<file path="src/rtl/multicycle_core.sv">
// rtl/multicycle_core.sv - multi-cycle MIPS-subset core with req/ack instruction and data memories
module multicycle_core #(
    parameter int                DATA_W   = 32,
    parameter int                ADDR_W   = 32,
    parameter int                NUM_REGS = 32,
    parameter int                PC_STEP  = 4,
    parameter logic [ADDR_W-1:0] RESET_PC = '0
) (
    input  logic              clock,
    input  logic              reset,
    output logic              imem_req,
    output logic [ADDR_W-1:0] imem_addr,
    input  logic              imem_ack,
    input  logic [31:0]       imem_rdata,
    output logic              dmem_req,
    output logic              dmem_we,
    output logic [ADDR_W-1:0] dmem_addr,
    output logic [DATA_W-1:0] dmem_wdata,
    input  logic              dmem_ack,
    input  logic [DATA_W-1:0] dmem_rdata,
    output logic [ADDR_W-1:0] pc_out,
    output logic [2:0]        state_out,
    output logic              retire,
    output logic              halted
);

    localparam logic [2:0] S_FETCH  = 3'd0;
    localparam logic [2:0] S_DECODE = 3'd1;
    localparam logic [2:0] S_EXEC   = 3'd2;
    localparam logic [2:0] S_MEM    = 3'd3;
    localparam logic [2:0] S_WB     = 3'd4;
    localparam logic [2:0] S_HALT   = 3'd5;

    localparam logic [5:0] OP_RTYPE = 6'h00;
    localparam logic [5:0] OP_ADDI  = 6'h08;
    localparam logic [5:0] OP_LW    = 6'h23;
    localparam logic [5:0] OP_SW    = 6'h2B;
    localparam logic [5:0] OP_BEQ   = 6'h04;

    localparam logic [5:0] FN_ADD = 6'h20;
    localparam logic [5:0] FN_SUB = 6'h22;
    localparam logic [5:0] FN_AND = 6'h24;
    localparam logic [5:0] FN_OR  = 6'h25;
    localparam logic [5:0] FN_SLT = 6'h2A;

    localparam int         IDX_W = (NUM_REGS > 1) ? $clog2(NUM_REGS) : 1;
    localparam logic [5:0] NREGS = 6'(NUM_REGS);

    logic [2:0]        state;
    logic [ADDR_W-1:0] pc;
    logic [ADDR_W-1:0] target;
    logic [31:0]       ir;
    logic [DATA_W-1:0] a;
    logic [DATA_W-1:0] b;
    logic [DATA_W-1:0] alu;
    logic [DATA_W-1:0] mdr;
    logic              eq;
    logic [DATA_W-1:0] regs [NUM_REGS];

    logic [5:0] op;
    logic [5:0] funct;
    logic [4:0] rs;
    logic [4:0] rt;
    logic [4:0] rd;
    logic       unused_shamt;

    assign op           = ir[31:26];
    assign rs           = ir[25:21];
    assign rt           = ir[20:16];
    assign rd           = ir[15:11];
    assign funct        = ir[5:0];
    assign unused_shamt = ^ir[10:6];

    logic is_r;
    logic is_addi;
    logic is_lw;
    logic is_sw;
    logic is_beq;
    logic r_legal;
    logic legal;

    assign is_r    = (op == OP_RTYPE);
    assign is_addi = (op == OP_ADDI);
    assign is_lw   = (op == OP_LW);
    assign is_sw   = (op == OP_SW);
    assign is_beq  = (op == OP_BEQ);

    always_comb begin
        r_legal = 1'b0;
        case (funct)
            FN_ADD, FN_SUB, FN_AND, FN_OR, FN_SLT: r_legal = 1'b1;
            default:                               r_legal = 1'b0;
        endcase
    end

    assign legal = (is_r && r_legal) || is_addi || is_lw || is_sw || is_beq;

    // Size casts of a signed operand sign-extend, which also covers DATA_W == 16.
    logic [DATA_W-1:0] simm;
    logic [ADDR_W-1:0] boff;

    assign simm = DATA_W'($signed(ir[15:0]));
    assign boff = ADDR_W'($signed(ir[15:0])) << 2;

    logic [DATA_W-1:0] rs_val;
    logic [DATA_W-1:0] rt_val;

    always_comb begin
        rs_val = '0;
        rt_val = '0;
        if (rs != 5'd0 && {1'b0, rs} < NREGS) rs_val = regs[rs[IDX_W-1:0]];
        if (rt != 5'd0 && {1'b0, rt} < NREGS) rt_val = regs[rt[IDX_W-1:0]];
    end

    logic [DATA_W-1:0] alu_next;

    always_comb begin
        alu_next = a + simm;
        if (is_r) begin
            case (funct)
                FN_SUB:  alu_next = a - b;
                FN_AND:  alu_next = a & b;
                FN_OR:   alu_next = a | b;
                FN_SLT:  alu_next = DATA_W'($signed(a) < $signed(b));
                default: alu_next = a + b;
            endcase
        end else if (is_beq) begin
            alu_next = a - b;
        end
    end

    logic              wr_en;
    logic [4:0]        wr_idx;
    logic [DATA_W-1:0] wr_data;
    logic              wr_ok;

    always_comb begin
        wr_en   = 1'b0;
        wr_idx  = rd;
        wr_data = alu;
        if (is_r) begin
            wr_en = 1'b1;
        end else if (is_addi) begin
            wr_en  = 1'b1;
            wr_idx = rt;
        end else if (is_lw) begin
            wr_en   = 1'b1;
            wr_idx  = rt;
            wr_data = mdr;
        end
    end

    assign wr_ok = wr_en && (wr_idx != 5'd0) && ({1'b0, wr_idx} < NREGS);

    always_ff @(posedge clock or negedge reset) begin
        if (!reset) begin
            state  <= S_FETCH;
            pc     <= RESET_PC;
            target <= '0;
            ir     <= '0;
            a      <= '0;
            b      <= '0;
            alu    <= '0;
            mdr    <= '0;
            eq     <= 1'b0;
            for (int i = 0; i < NUM_REGS; i++) regs[i] <= '0;
        end else begin
            case (state)
                S_FETCH: begin
                    if (imem_ack) begin
                        ir    <= imem_rdata;
                        state <= S_DECODE;
                    end
                end
                S_DECODE: begin
                    a      <= rs_val;
                    b      <= rt_val;
                    target <= pc + ADDR_W'(PC_STEP) + boff;
                    state  <= legal ? S_EXEC : S_HALT;
                end
                S_EXEC: begin
                    alu <= alu_next;
                    if (is_beq) eq <= (a == b);
                    state <= (is_lw || is_sw) ? S_MEM : S_WB;
                end
                S_MEM: begin
                    if (dmem_ack) begin
                        if (is_lw) mdr <= dmem_rdata;
                        state <= S_WB;
                    end
                end
                S_WB: begin
                    if (wr_ok) regs[wr_idx[IDX_W-1:0]] <= wr_data;
                    pc    <= (is_beq && eq) ? target : pc + ADDR_W'(PC_STEP);
                    state <= S_FETCH;
                end
                default: state <= S_HALT;
            endcase
        end
    end

    // Requests are gated by reset so they drop combinationally when reset asserts.
    assign imem_req   = reset && (state == S_FETCH);
    assign imem_addr  = imem_req ? pc : '0;
    assign dmem_req   = reset && (state == S_MEM);
    assign dmem_we    = dmem_req && is_sw;
    assign dmem_addr  = dmem_req ? ADDR_W'(alu) : '0;
    assign dmem_wdata = dmem_we ? b : '0;
    assign pc_out     = pc;
    assign state_out  = state;
    assign retire     = reset && (state == S_WB);
    assign halted     = reset && (state == S_HALT);

endmodule

</file>
<file path="config.mk">
export PLATFORM = ihp-sg13g2
export DESIGN_NAME = multicycle_core
export DESIGN_NICKNAME = d
export VERILOG_FILES = /design/src/rtl/multicycle_core.sv
export SDC_FILE = /design/constraint.sdc
export NUM_CORES = 2
export LEC_CHECK = 0
export ABC_AREA = 1
export BUFFER_PORTS_ARGS = -buffer_cell sg13g2_buf_2
export CAP_MARGIN = 20
export CORE_MARGIN = 18
export CORE_UTILIZATION = 55
export DETAILED_ROUTE_END_ITERATION = 7
export PLACE_DENSITY = 0.78
export REMOVE_ABC_BUFFERS = 1
export SLEW_MARGIN = 20
export SYNTH_ARGS = -nofsm -noshare
export SYNTH_HDL_FRONTEND = slang
export SYNTH_SLANG_ARGS = --single-unit
</file>
<file path="constraint.sdc">
create_clock -name clock -period 7.21 [get_ports clock]
set_input_delay 1.442 -clock clock [delete_from_list [all_inputs] [get_ports clock]]
set_output_delay 1.442 -clock clock [all_outputs]
set_load 0.005 [all_outputs]
</file>
Word-level counts from Yosys, hierarchy flattened:

Index checks and enable logic that the tools add are counted.

* register bits: 1252
* output and inout port bits: 136
* logic and storage cells: 131

* add/subtract/negate cells: 5
* magnitude comparators: 5
* eq/ne operators: 17
* multiplexer cells: 33
* bitwise logic cells: 5
* reductions and logical operators: 25

Operators with widths (count)
* 1024-bit bitwise mux: 1
* 32-bit 2-to-1 mux: 16
* 32-bit binary-select mux with 5-bit select: 2
* 32-bit demux with 5-bit select: 1
* 32-bit one-hot mux with 4 select lines: 1
* 32-bit adder: 3
* 6-bit equality test (second input constant): 7
* 32-bit by 3-bit adder with 32-bit output (second input constant): 1
* 32-bit AND: 1
* 32-bit equality test: 1
* 32-bit < comparator: 1
* 32-bit bitwise OR: 1
* 32-bit subtractor: 1
* 6-bit >= comparator (second input constant): 3
* 5-bit NOT with 6-bit output: 3
* 5-bit 2-to-1 mux: 3
* 3-bit one-hot mux with 5 select lines: 1
* 5-bit nonzero test: 3
* 3-bit 2-to-1 mux: 4
* 1-bit logical AND: 9
* 2-bit AND reduction: 4
* 3-bit by 2-bit equality test with 1-bit output (second input constant): 2
* 3-bit equality test (second input constant): 2
* 6-bit by 3-bit equality test with 1-bit output (second input constant): 1
* other kinds (10): 18

Depth between registers and ports, before layout:

* depth after elaboration: 10
* depth in mapped cells: 39
* mapped depth without buffers: 38

Worst setup path after synthesis:

No wires, ideal clock.

* path kind: input to output
* from: in reset
* to: out dmem_wdata[10]
* data arrival time: 2.049 ns
* path slack: 3.719 ns
* stages on the path: 7
* path buffers: 1
* path through: inv_1 -> nor2_1 -> inv_1 -> nor2_1 -> inv_1 -> buf_1 -> nor2_1

* word-level cells in the longest chain between the ends: 3

RTL lines
* from (decl): line 10 `input logic reset,`
* 1-bit logical AND: line 205 `assign dmem_req = reset && (state == S_MEM);`
* net dmem_req: line 15 `output logic dmem_req,`
* 1-bit logical AND: line 206 `assign dmem_we = dmem_req && is_sw;`
* net dmem_we: line 16 `output logic dmem_we,`
* 32-bit 2-to-1 mux: line 208 `assign dmem_wdata = dmem_we ? b : '0;`
* to (decl): line 18 `output logic [DATA_W-1:0] dmem_wdata,`

The timed path passes the listed nets, and every way through them passes these cells.

Worst setup path in the final report:

* from: in reset
* to: out dmem_wdata[15]

* word-level cells in the longest chain between the ends: 3

RTL lines (line)
* 1-bit logical AND: 205
* 1-bit logical AND: 206
* 32-bit 2-to-1 mux: 208

No other way between the ends.

==> metrics <==
yosys warns 1; Layout Nets 9360; final wirelength 377 mm; pin count of the biggest net entering global routing 17; routed vias 71165; Synth Cell Area 128000 µm²; maximum vdd drop 8.06 mV; Post-CTS Setup Inserts 0; Gates resized, CTS repair 0; Max Clock Freq 196 MHz; Remaining DRCs 0; fin. max-slew vios 0; endpoints failing setup 0; kind of critical path in -> out; # Max-Cap Violations 0; max-fanout violation count 2; Final Skew 21.1 ps; leak pwr 6.48 µW; share of layout cells above drive strength 1 4.70%; Yosys cell types 33; RSZ-0062 raised after global routing false; worst-skew pair later-pin latency 440 ps; vias per cell 7.65; initial antenna violation count 0; Seq/Total Area, Yosys 46.8%; Hold Crit Start mdr[22]; final hold vios 0; DP Cell Count 9088; post-route cell area 141000 µm²; core area 231000 µm²; initial DRC count 7465; CP startpoint kind primary input; final instance count without filler cells 9301; Worst Setup SP reset; vias in the first global route 65376; DR WL/cell 40.5 µm; first-pass GRT wire length 537 mm; clock sink count 1220; WP data required 5770 ps; syn_area_per_cell 14.9 µm²; Slew @ Worst Pin 1040 ps; Final period util 70.8%; num rows 127; most frequent cells in the layout o21ai_1 (1223), dfrbpq_1 (1220), buf_1 (1197); chip height 518 µm; stages on the worst setup path 10; Layout fillers 11486; final worst path period need 5100 ps; worst path arrival time 3660 ps; Max clock buf depth 4; synthesized flop and latch total 1220; H-tree Lvls 5; FF-to-FF Start ir[26]; Initial Util 55.3%; RePlAce Congestion 0.576; CP Cell Sequence buf_2 -> inv_1 -> nor2_1 -> inv_1 -> nor2_1 -> inv_1 -> buf_1 -> buf_1 -> nor2_1 -> buf_2; Post-Syn Instances 8539; total CTS buffers 202; Slowest cell on crit path buf_1; Post-DP HPWL 289 mm; GRT overflow 0; Tot Pwr 25600 µW; delay-heaviest family, CP buffers and inverters; Worst Setup End Kind primary output; Finished Core Util 61.2%; Cell Pwr Density 181 nW/µm²; Worst R2R Path Depth 12; Tot GR Track Use 17.5%; chip width 518 µm; Slew HR 58.7%; failing checks max-fanout violations; drt pass-1 iters 5; Hold-fix buffers, CTS 0; crit-path max cell delay 580 ps; CTS tree done; synth-to-layout area growth 10.8%; Buf/Inv on CP 7; Die ar. 268000 µm²; Antenna Violating Nets Remaining 0; Worst-path clk slew 20 ps; dpl cell area 132000 µm²; n_taps 0; crit path max fanout 10; root buffer cell buf_16; commonest non-fill, non-tap cell in the layout o21ai_1; input/output buffers 203; outcome complete, but fails checks; I/O pin count 204; Hold Path Class reg -> reg; hold depth 2
-- worst min-delay path: cells and delay by family, from the launching register on --
kind	cells	cell delay, ps
flip-flops	1	170
AO/OA/AOI/OAI	1	50
buffers and inverters	1	40
-- flip-flops by register name (all words and copies together), names as in the netlist --
signal     cells
mdr           32
state_out      3
target        32
b             32
regs         992
eq             1
alu           32
ir            32
a             32
pc_out        32
-- path summary, 6_finish.rpt --
check	slack, ps	end
max	2110	dmem_wdata[15]
min	300	mdr[22]
max reg2reg	3100	regs[316]
min reg2reg	300	mdr[22]
max in group asynchronous	3210	b[31]
min in group asynchronous	1500	regs[168]
-- kinds of logic (layout without fill, tap and decap cells) --
logic type / after synthesis / count (layout) / synth area share [%]
xor+xnor: 119 / 119 / 1.35
mux: 643 / 643 / 9.14
flops: 1220 / 1220 / 46.8
other cells: 0 / 3 / 0
compound gates: 2574 / 2574 / 19.7
simple gates: 2411 / 2411 / 14.9
buf+inv: 1572 / 2331 / 7.98
-- power breakdown --
group          switching [µW]  internal, µW
logic                    6440          2420
clock network            2170          4220
registers                 372          9950
-- layout make-up --
| type | count | area [µm²] | share of cell area (%) |
|---|---|---|---|
| repair buffers | 1400 | 10500 | 7.45 |
| clock inverters | 1 | 10.9 | 0.00770 |
| multi-input cells | 5747 | 57600 | 40.8 |
| inverters | 721 | 3930 | 2.78 |
| diodes | 3 | 16.3 | 0.0116 |
| clock buffers | 209 | 9480 | 6.71 |
| flip-flops and latches | 1220 | 59800 | 42.3 |
-- cells in the mapped netlist (all sizes together) --
master	n	area share, %
a21o	20	0.20
a21oi	855	6.1
a221oi	243	2.8
a22oi	233	2.0
and2	51	0.36
and3	2	0.020
buf	851	4.9
dfrbpq	1220	47
inv	721	3.1
mux2	643	9.1
nand2	1100	6.3
nand2b	41	0.30
nand3	563	4.0
nand3b	10	0.10
nand4	23	0.20
nor2	553	3.2
nor2b	30	0.22
nor3	28	0.21
nor4	9	0.077
o21ai	1223	8.7
or2	1	0.0071
xnor2	95	1.1
xor2	24	0.27
-- layer usage --
metal / GRT usage (%) / part of all wire, % / routed length [µm]
Metal2: 38.8 / 41 / 154000
Metal3: 28.5 / 45 / 169000
Metal4: 3.50 / 13 / 50000
Metal5: 0.240 / 0.90 / 3380
-- metrics by stage --
stage	hold WS [ps]	TNS (ps)	setup WS (ps)
3_5_place_dp	291	0	2110
5_1_grt	314	0	1970
6_report	299	0	2110
2_1_floorplan	268	-1742370	-7650
4_1_cts	302	0	2100
3_3_place_gp	281	0	2130
No activity file was read; power rests on OpenSTA's default activity.
